--- config.mk ---
export PLATFORM = asap7
export DESIGN_NAME = memory
export DESIGN_NICKNAME = d
export VERILOG_FILES = /design/src/rtl/memory_pkg.sv /design/src/rtl/memory_pc_reg.sv /design/src/rtl/memory.sv
export SDC_FILE = /design/constraint.sdc
export NUM_CORES = 1
export LEC_CHECK = 0
export BUFFER_PORTS_ARGS = -buffer_cell BUFx2_ASAP7_75t_R
export CAP_MARGIN = 10
export CORE_AREA = 1 1 5.1 5.3
export CORNER = BC
export CTS_BUF_LIST = BUFx2_ASAP7_75t_R
export DETAILED_ROUTE_END_ITERATION = 7
export DIE_AREA = 0 0 6.1 6.3
export PLACE_DENSITY = 0.49
export SYNTH_ARGS = -nofsm -noshare
export SYNTH_HDL_FRONTEND = slang
export SYNTH_SLANG_ARGS = --single-unit
--- constraint.sdc ---
# times in ps, capacitances in fF
create_clock -name clk -period 140 [get_ports clk]
set_clock_uncertainty 20 [all_clocks]
set_input_delay 35 -clock clk [delete_from_list [all_inputs] [get_ports clk]]
set_output_delay 35 -clock clk [all_outputs]
set_load 2 [all_outputs]
--- src/rtl/memory_pkg.sv ---
// Shared types and ROM contents for the instruction memory.
// Default widths, the pc type and the fixed ROM pattern.
package memory_pkg;

    localparam int ADDR_W_DEF = 4;
    localparam int DATA_W_DEF = 8;
    localparam int ROM_DEPTH_DEF = 2 ** ADDR_W_DEF;

    typedef logic [ADDR_W_DEF-1:0] pc_t;
    typedef logic [ROM_DEPTH_DEF-1:0][DATA_W_DEF-1:0] rom_t;

    // {idx, ~idx} over aw bits; callers truncate or zero-extend to DATA_W
    function automatic logic [63:0] rom_entry(input int unsigned aw,
                                              input int unsigned idx);
        logic [63:0] m;
        logic [63:0] v;
        m = (64'd1 << aw) - 64'd1;
        v = 64'(idx) & m;
        return (v << aw) | (~v & m);
    endfunction

    function automatic rom_t rom_init();
        rom_t t;
        for (int i = 0; i < ROM_DEPTH_DEF; i++) begin
            t[i] = DATA_W_DEF'(rom_entry(ADDR_W_DEF, i));
        end
        return t;
    endfunction

endpackage

--- src/rtl/memory_pc_reg.sv ---
// Program counter: async active-low clear, branch load, else increment.
// Increment wraps naturally at 2**ADDR_W.
module pc_reg
    import memory_pkg::*;
#(
    parameter int ADDR_W = ADDR_W_DEF
) (
    input  logic              clk,
    input  logic              rst,
    input  logic              branch,
    input  logic [ADDR_W-1:0] branchaddress,
    output logic [ADDR_W-1:0] pc
);

    logic [ADDR_W-1:0] pc_nxt;

    always_comb begin
        pc_nxt = pc + ADDR_W'(1);
        if (branch) begin
            pc_nxt = branchaddress;
        end
    end

    always_ff @(posedge clk or negedge rst) begin
        if (!rst) begin
            pc <= '0;
        end else begin
            pc <= pc_nxt;
        end
    end

endmodule

--- src/rtl/memory.sv ---
// Instruction memory: program counter plus fixed combinational ROM.
// instruction follows pc with zero clock latency.
module memory
    import memory_pkg::*;
#(
    parameter int ADDR_W = ADDR_W_DEF,
    parameter int DATA_W = DATA_W_DEF
) (
    input  logic              clk,
    input  logic              rst,
    input  logic              branch,
    input  logic [ADDR_W-1:0] branchaddress,
    output logic [DATA_W-1:0] instruction
);

    localparam int DEPTH = 2 ** ADDR_W;

    logic [ADDR_W-1:0] pc;
    logic [DATA_W-1:0] rom [DEPTH];

    pc_reg #(
        .ADDR_W (ADDR_W)
    ) u_pc_reg (
        .clk           (clk),
        .rst           (rst),
        .branch        (branch),
        .branchaddress (branchaddress),
        .pc            (pc)
    );

    for (genvar g = 0; g < DEPTH; g++) begin : g_rom
        assign rom[g] = DATA_W'(rom_entry(ADDR_W, g));
    end

    assign instruction = rom[pc];

endmodule

==> run metrics, run 1 <==
status finished with violations; failing checks negative setup slack; via count of the first global-routing pass ~340; final period utilization 113.1%; total track usage about 2.8%; total clock buffers created by CTS 3; first-pass GRT wire length around 130 um; DRT iter0 DRCs 5; Setup TNS -104.9 ps; nets@finish 62; number of max-cap violations 0; most common cell after layout, fill and taps aside BUFx3; P_leak around 3.3 nW; remaining global-route overflow 0; mean post-synth cell area between 0.1 and 0.15 um^2; startpoint types flop; CP endpoint kind output port; non-filler instance count after layout slightly above 80; Post-DP HPWL ~57 um; Final min period 158.3 ps; die height ~6.3 um; share of layout cells above drive strength 1 69.81%; Max-slew headroom 92.31%; crit path DAT a little over 100 ps; required time of the critical path 85 ps; Inserted Diodes 0; GP Congestion around 0.46; largest net degree at the start of global routing 5; Cell Pwr Density roughly 26000 nW/um^2; CTS root buf BUFx2; post-synth cell types 12; DRT antenna net count 0; worst slew pin tran approximately 25 ps; Core Box Area 16.40 um^2; CTS tree built; Tot Pwr approximately 0.00017 W; vias per cell about 3.6; worst-skew pair later-pin latency ~25 ps; commonest cells after routing, fill and taps aside 14 x BUFx3, 12 x BUFx2, 4 x DFFASRHQNx1, 4 x TIEHIx1; sequential-to-total area share from yosys stat around 50%; CTS max path bufs 2; Slew Limit Fails 0; synthesized cell area 3.062 um^2; number of fill cells 90; worst vdd ir ~4800 uV; Crit Path Category reg2out; # DRC 0; dpl cell area roughly 5.4 um^2; crit-path max FO 3; port buffer count 14; Avg WL per Cell between 0.8 and 0.9 um; f_max ~6.3 GHz; die area 38.43 um^2; yosys warns 1; Reg clk slew, reported paths 7 ps; Hold Slack 5.620 ps; Initial Util 18.67%; post-placement cell count 73; max reg flops 4; Post-Synthesis Cells 22; Area Overhead vs Synth 111.9%; Final Cell Area 6.488 um^2; Via Count just under 300; Hold Fails Final Rpt 0; std cell rows 15; Worst Hold Class in2reg; Top Ports 15; H-Tree Depth 1; drt first pass iters 2; Yosys reg bits 4; routed wire length about 70 um; RSZ-0062 raised after global routing true; endpoints failing setup 11; Num Clock Sinks 4; worst setup margin -18.32 ps; DIE WIDTH 6.100 um
==> Yosys cell counts <==
cell type,n,area [um^2]
AND2x2,3,0.2624
AND3x1,1,0.08748
AO21x1,2,0.1750
AO21x2,2,0.2041
DFFASRHQNx1,4,1.516
INVx1,4,0.1750
INVx2,1,0.05832
OAI21x1,1,0.1166
OR3x1,1,0.08748
TIEHIx1,1,0.04374
XNOR2x1,1,0.1750
XOR2x2,1,0.1604
==> where the power goes <==
group          switching [W]  internal (W)  total (W)  leakage (nW)
logic              0.0000290     0.0000473  0.0000763          2.70
registers         0.00000385     0.0000422  0.0000460         0.468
clock network      0.0000165     0.0000281  0.0000446         0.130
total              0.0000493      0.000118   0.000167          3.30
==> worst paths after layout <==
path | slack (ps) | startpoint | cells past startpoint | endpoint
worst max-delay path | -18 | u_pc_reg.pc[0] | 3 | instruction[4]
worst max register to register | -7 | u_pc_reg.pc[2] | 4 | u_pc_reg.pc[3]
min in group asynchronous | 7 | rst | 3 | u_pc_reg.pc[3]
worst min-delay path | 6 | branchaddress[2] | 2 | u_pc_reg.pc[2]
max in group asynchronous | 82 | rst | 3 | u_pc_reg.pc[1]
worst min register to register | 50 | u_pc_reg.pc[0] | 3 | u_pc_reg.pc[3]
==> repair_timing <==
item	in CTS	in global routing
endpoints found under the setup margin	8	11
setup buffers	5	0
hold endpoints to repair	4	0
hold buffers	2	0
pin swaps	1	0
resized for setup	8	4
==> through the flow <==
stage,worst slack (ps),util [%]
6_report,-18.32,39.56
5_1_grt,-22.11,39.56
4_1_cts,-18.88,38.76
3_5_place_dp,4.298,33.16
3_3_place_gp,3.979,33.16
2_1_floorplan,-7.548,-
==> worst max-delay path, cell delays in order (launching register included) <==
cell and delay [ps]:
DFFASRHQNx1 41, BUFx3 19, INVx2 5, BUFx3 12
==> routing by layer <==
layer  GRT usage [%]  wire length [um]  part of all wire [%]  up-vias
M7                 0                 0                     0        -
M2             3.905                18                    26      145
M5             4.135                10                    14        0
M1                 -                 -                     -      124
M6                 0                 0                     0        0
M4            0.5734                 6                   8.6       11
M3             5.207                35                    50       17
==> final cells by class <==
cell class	count	area, um^2	share of cell area, %
inverters	5	0.2624	4.045
tie cells	4	0.1750	2.697
well taps	30	0.8748	13.48
repair buffers	25	2.172	33.48
multi-input cells	12	1.268	19.55
flip-flops and latches	4	1.516	23.37
clock buffers	3	0.2187	3.371
==> kinds of logic after synthesis <==
family,share of synthesized area (%)
flops,49.52
xor+xnor,10.95
compound gates,16.19
simple gates,14.29
buf+inv,7.619
other cells,1.429
Note: power is estimated with default switching activity, not from simulation.
==> run 2: changes to the inputs <==
--- a/config.mk
+++ b/config.mk
@@ -12,7 +12,6 @@
 export CTS_BUF_LIST = BUFx2_ASAP7_75t_R
 export DETAILED_ROUTE_END_ITERATION = 7
 export DIE_AREA = 0 0 6.1 6.3
-export PLACE_DENSITY = 0.49
 export SYNTH_ARGS = -nofsm -noshare
 export SYNTH_HDL_FRONTEND = slang
 export SYNTH_SLANG_ARGS = --single-unit
==> run 2 against run 1 <==
  * The flow still finishes with violations (negative setup slack)
  * Flip-flop and latch count unchanged
  * Wire length decreased by 8.6%
  * Combinational power about the same
  * Highest routed layer unchanged
==> run metrics, run 2 (synthesized netlist as in run 1, its figures left out) <==
first-pass GRT wire length 121 um (-3.2%); Num Clock Sinks 4 (unchanged); CTS tree built; Final min period 155.4 ps (-2.959 ps); DRT antenna net count 0 (unchanged); startpoint types flop; Core Box Area 16.40 um^2 (unchanged); Hold Fails Final Rpt 0 (unchanged); Avg WL per Cell 0.7711 um (-8.6%); CTS root buf BUFx2; DRT iter0 DRCs 3 (-2); total clock buffers created by CTS 3 (unchanged); DIE WIDTH 6.100 um (unchanged); largest net degree at the start of global routing 6 (+1); Post-DP HPWL 57.30 um (+1.1%); nets@finish 62 (unchanged); crit-path max FO 2 (-1); worst-skew pair later-pin latency 25 ps (about the same); drt first pass iters 2 (unchanged); commonest cells after routing, fill and taps aside 14 x BUFx3, 12 x BUFx2, 4 x DFFASRHQNx1, 4 x TIEHIx1; Worst Hold Class in2reg; H-Tree Depth 1 (unchanged); share of layout cells above drive strength 1 69.81% (unchanged); Initial Util 18.67% (unchanged); port buffer count 14 (unchanged); die height 6.300 um (unchanged); max reg flops 4 (unchanged); status finished with violations; Via Count 283 (-4.7%); Cell Pwr Density 26010 nW/um^2 (+1.1%); std cell rows 15 (unchanged); P_leak 3.253 nW (-1.5%); failing checks negative setup slack; Crit Path Category reg2out; most common cell after layout, fill and taps aside BUFx3; die area 38.43 um^2 (unchanged); CP endpoint kind output port; Reg clk slew, reported paths 7 ps (about the same); number of max-cap violations 0 (unchanged); Hold Slack 4.970 ps (-0.6495 ps); crit path DAT 100 ps (-3 ps); Max-slew headroom 91.42% (-0.89 points); routed wire length 64 um (-8.6%); pre-CTS WS 3.645 ps (-0.6527 ps); GP Congestion 0.4798 (+4.9%); Inserted Diodes 0 (unchanged); final period utilization 111.0% (-2.1 points); # DRC 0 (unchanged); endpoints failing setup 11 (unchanged); final design utilization 39.38% (-0.18 points); f_max 6.437 GHz (+1.9%); CTS max path bufs 2 (unchanged); via count of the first global-routing pass 315 (-6.0%); vias per cell 3.410 (-4.7%); RSZ-0062 raised after global routing true; Slew Limit Fails 0 (unchanged); required time of the critical path 85 ps (about the same); worst vdd ir 3711 uV (-22%); worst slew pin tran 27.47 ps (+2.849 ps); worst setup margin -15.36 ps (+2.958 ps); remaining global-route overflow 0 (unchanged); Area Overhead vs Synth 110.9%; Top Ports 15 (unchanged); total track usage 2.600% (-0.19 points)
[run 2: changes by cell type in the layout (fill, tap and decap cells not counted)]
| cell | change |
|---|---|
| BUFx6f | -1 |
| BUFx4f | +1 |
[run 2: repair_timing]
| item | 4_1_cts | 5_1_grt |
|---|---|---|
| resized for setup | 11 | 1 |
| setup endpoints to repair | 8 | 11 |
| endpoints found under the hold margin | 4 | 0 |
| setup buffers | 3 | 1 |
| pin swaps | 0 | 1 |
| hold buffers | 2 | 0 |
[run 2: per-layer routing]
layer	wire, um	vias up	track usage [%]	part of all wire, %
M7	0	-	0	0
M6	0	0	0	0
M5	5	0	2.829	7.8
M4	15	6	2.294	23
M3	23	18	3.580	36
M2	20	135	4.634	31
M1	-	124	-	-
[run 2: report_power, final]
| part | total (W) | switching, W | internal, W |
|---|---|---|---|
| Clock | 0.0000452 | 0.0000170 | 0.0000282 |
| Sequential | 0.0000463 | 0.00000411 | 0.0000422 |
| Combinational | 0.0000765 | 0.0000288 | 0.0000477 |
| Total | 0.000168 | 0.0000500 | 0.000118 |
[run 2: worst paths after layout]
| kind | start | depth (start not counted) | slack, ps | end |
|---|---|---|---|---|
| worst min register to register | u_pc_reg.pc[0] | 3 | 50 | u_pc_reg.pc[0] |
| worst min-delay path | branchaddress[2] | 2 | 5 | u_pc_reg.pc[2] |
| min in group asynchronous | rst | 3 | 6 | u_pc_reg.pc[3] |
| max in group asynchronous | rst | 3 | 82 | u_pc_reg.pc[1] |
| worst max register to register | u_pc_reg.pc[1] | 4 | -4 | u_pc_reg.pc[3] |
| worst max-delay path | u_pc_reg.pc[0] | 3 | -15 | instruction[4] |
[run 2: layout make-up]
| type | count | area [um^2] |
|---|---|---|
| Inverter | 5 | 0.2624 |
| Clock buffer | 3 | 0.2187 |
| Multi-Input combinational cell | 12 | 1.268 |
| Fill cell | 97 | 9.944 |
| Timing Repair Buffer | 25 | 2.143 |
| Sequential cell | 4 | 1.516 |
| Tie cell | 4 | 0.1750 |
| Tap cell | 30 | 0.8748 |
[run 2: metrics by stage]
step,std cells,cell area [um^2],total power [W],TNS (ps)
final,83,6.459,0.0001680,-93.99
after global routing,83,6.459,0.0001754,-134.6
after CTS,82,6.342,0.0001665,-99.35
after detailed placement,74,5.526,0.0001072,0
after global placement,74,5.526,0.0001072,0
after floorplan,25,3.193,0.00007809,-12.97
[run 2: critical path: stages, from the launching register on]
cell	delay [ps]
DFFASRHQNx1	41
BUFx3	17
INVx2	4
BUFx3	12
==> run 3: changes to the inputs <==
==> constraint.sdc (replaced) <==
# times in ps, capacitances in fF
create_clock -name clk -period 184 [get_ports clk]
set_clock_uncertainty 20 [all_clocks]
set_input_delay 46 -clock clk [delete_from_list [all_inputs] [get_ports clk]]
set_output_delay 46 -clock clk [all_outputs]
set_load 2 [all_outputs]
==> run 3 against run 2 <==
  * The run now ends clean
  * Register-to-register slack improved by 40 ps
  * Cell count down 12%
  * Critical path depth decreased by 1
  * Via count decreased by 17%
  * Wire length is 13% lower
  * First-iteration DRC count is 33% lower
  * Worst hold slack improved by 1.7 ps
  * Sequential power shrank 18%
  * Highest routed layer unchanged
==> run metrics, run 3 (synthesized netlist as in run 1, its figures left out) <==
Via Count 235 (-17%); Hold Fails Final Rpt 0 (unchanged); Crit path largest cell delay 55 ps (+14 ps); Final Cell Area 5.380 um^2 (-17%); die height 6.300 um (unchanged); total clock buffers created by CTS 3 (unchanged); number of fill cells 102 (+5.2%); Inserted Diodes 0 (unchanged); GP Congestion 0.4576 (-4.6%); status completed; cell family with most CP delay flip-flops; endpoints failing setup 0 (-11); Reg clk slew, reported paths 7 ps (about the same); die area 38.43 um^2 (unchanged); startpoint types flop; Area Overhead vs Synth 75.70%; first-pass GRT wire length 99 um (-18%); H-Tree Depth 1 (unchanged); Worst Setup SP u_pc_reg.pc[0]; # DRC 0 (unchanged); routed wire length 56 um (-13%); total track usage 2.215% (-0.39 points); crit-path max FO 6 (+4); Bufs and invs on worst path 2 (-1); crit path DAT 107 ps (+7 ps); Worst Reg-to-Reg Cells 3 (-1); share of layout cells above drive strength 1 58.14% (-12 points); commonest cells after routing, fill and taps aside 18 x BUFx2, 4 x INVx1, 4 x DFFASRHQNx1, 4 x TIEHIx1, 3 x AND2x2; largest net degree at the start of global routing 7 (+1); std cell rows 15 (unchanged); Crit Path Category reg2out; final period utilization ~94%; worst vdd ir 2228 uV (-40%); vias per cell 3.219 (-5.6%); Slowest-stage cell, CP DFFASRHQNx1; number of max-cap violations 0 (unchanged); DRT antenna net count 0 (unchanged); dpl cell area 5.088 um^2 (-7.9%); f_max slightly below 6 GHz; most common cell after layout, fill and taps aside BUFx2; Levels on crit path 2 (-1); Slew Limit Fails 0 (unchanged); worst path cell trace INVx1, BUFx2; Max-slew headroom 86.94% (-4.5 points); Num Clock Sinks 4 (unchanged); multi-input logic area 1.268 um^2 (unchanged); RSZ-0062 raised after global routing false; via count of the first global-routing pass 270 (-14%); CP endpoint kind output port; DRT iter0 DRCs 2 (-1); P_leak 2.325 nW (-29%); Post-DP HPWL 50 um (-13%); drt first pass iters 3 (+1); worst-skew pair later-pin latency 25 ps (about the same); required time of the critical path 118 ps (+33 ps); Initial Util 18.67% (unchanged); max reg flops 4 (unchanged); CTS root buf BUFx2; CTS tree built; CTS max path bufs 2 (unchanged); Gates resized, CTS repair 0 (-11); nets@finish 52 (-16%); remaining global-route overflow 0 (unchanged); flip-flop and latch area 1.516 um^2 (unchanged); Final min period 173.3 ps; Avg WL per Cell 0.7671 um (-0.51%); FF-to-FF Start u_pc_reg.pc[0]; Core Box Area 16.40 um^2 (unchanged); Top Ports 15 (unchanged); # Post-CTS Setup Buffers 0 (-3); port buffer count 14 (unchanged); Setup TNS 0 ps (+93.99 ps); Worst Hold Class in2async; DIE WIDTH 6.100 um (unchanged); Cell Pwr Density 19940 nW/um^2 (-23%); worst slew pin tran 41.79 ps (+14.32 ps)
## run 3: changes by cell type in the layout (fill, tap and decap cells not counted), sizes merged
cell,delta
BUF,-10
## run 3: final cells by class
type	count	area share, %
multi-input cells	12	23.58
inverters	5	4.336
tie cells	4	3.252
repair buffers	15	20.33
clock buffers	3	4.065
flip-flops and latches	4	28.18
well taps	30	16.26
## run 3: metrics by stage
stage / hold WS (ps) / cells / utilization [%] / power (W) / worst slack, ps
floorplan: 9.097 / 25 / - / 0.00005941 / 36.20
global placement: 23.18 / 69 / 31.02 / 0.00007383 / 38.43
detailed placement: 23.22 / 69 / 31.02 / 0.00007384 / 36.96
CTS: 6.119 / 73 / 32.80 / 0.0001086 / 9.459
global route: 6.488 / 73 / 32.80 / 0.0001118 / 5.816
finish: 6.652 / 73 / 32.80 / 0.0001073 / 10.73
## run 3: per-layer routing
metal,wire length (um),GRT usage [%],share of wire [%],vias up
M1,-,-,-,104
M2,18,3.708,32,108
M3,18,2.766,32,17
M4,13,1.720,23,6
M5,5,3.264,8.9,0
M6,0,0,0,0
M7,0,0,0,-
## run 3: power breakdown
| part | switching [W] | leakage (nW) | internal, W |
|---|---|---|---|
| sequential | 0.00000586 | 0.468 | 0.0000321 |
| clock | 0.0000123 | 0.130 | 0.0000214 |
| combinational | 0.0000152 | 1.73 | 0.0000204 |
| total | 0.0000333 | 2.33 | 0.0000739 |
## run 3: final timing paths
check | to | slack (ps)
worst min register to register | u_pc_reg.pc[0] | 39
max in group asynchronous | u_pc_reg.pc[0] | 127
worst max register to register | u_pc_reg.pc[3] | 36
worst max-delay path | instruction[4] | 11
min in group clk | u_pc_reg.pc[2] | 17
worst min-delay path | u_pc_reg.pc[1] | 7
## run 3: repair_timing
action	CTS	global route
hold endpoints to repair	4	0
setup endpoints to repair	0	0
hold buffers	1	0
## run 3: worst reg2reg max path, stage by stage, from the launching register on
cell and delay [ps]:
DFFASRHQNx1 55, OR3x1 32, XNOR2x1 11, AO21x2 16
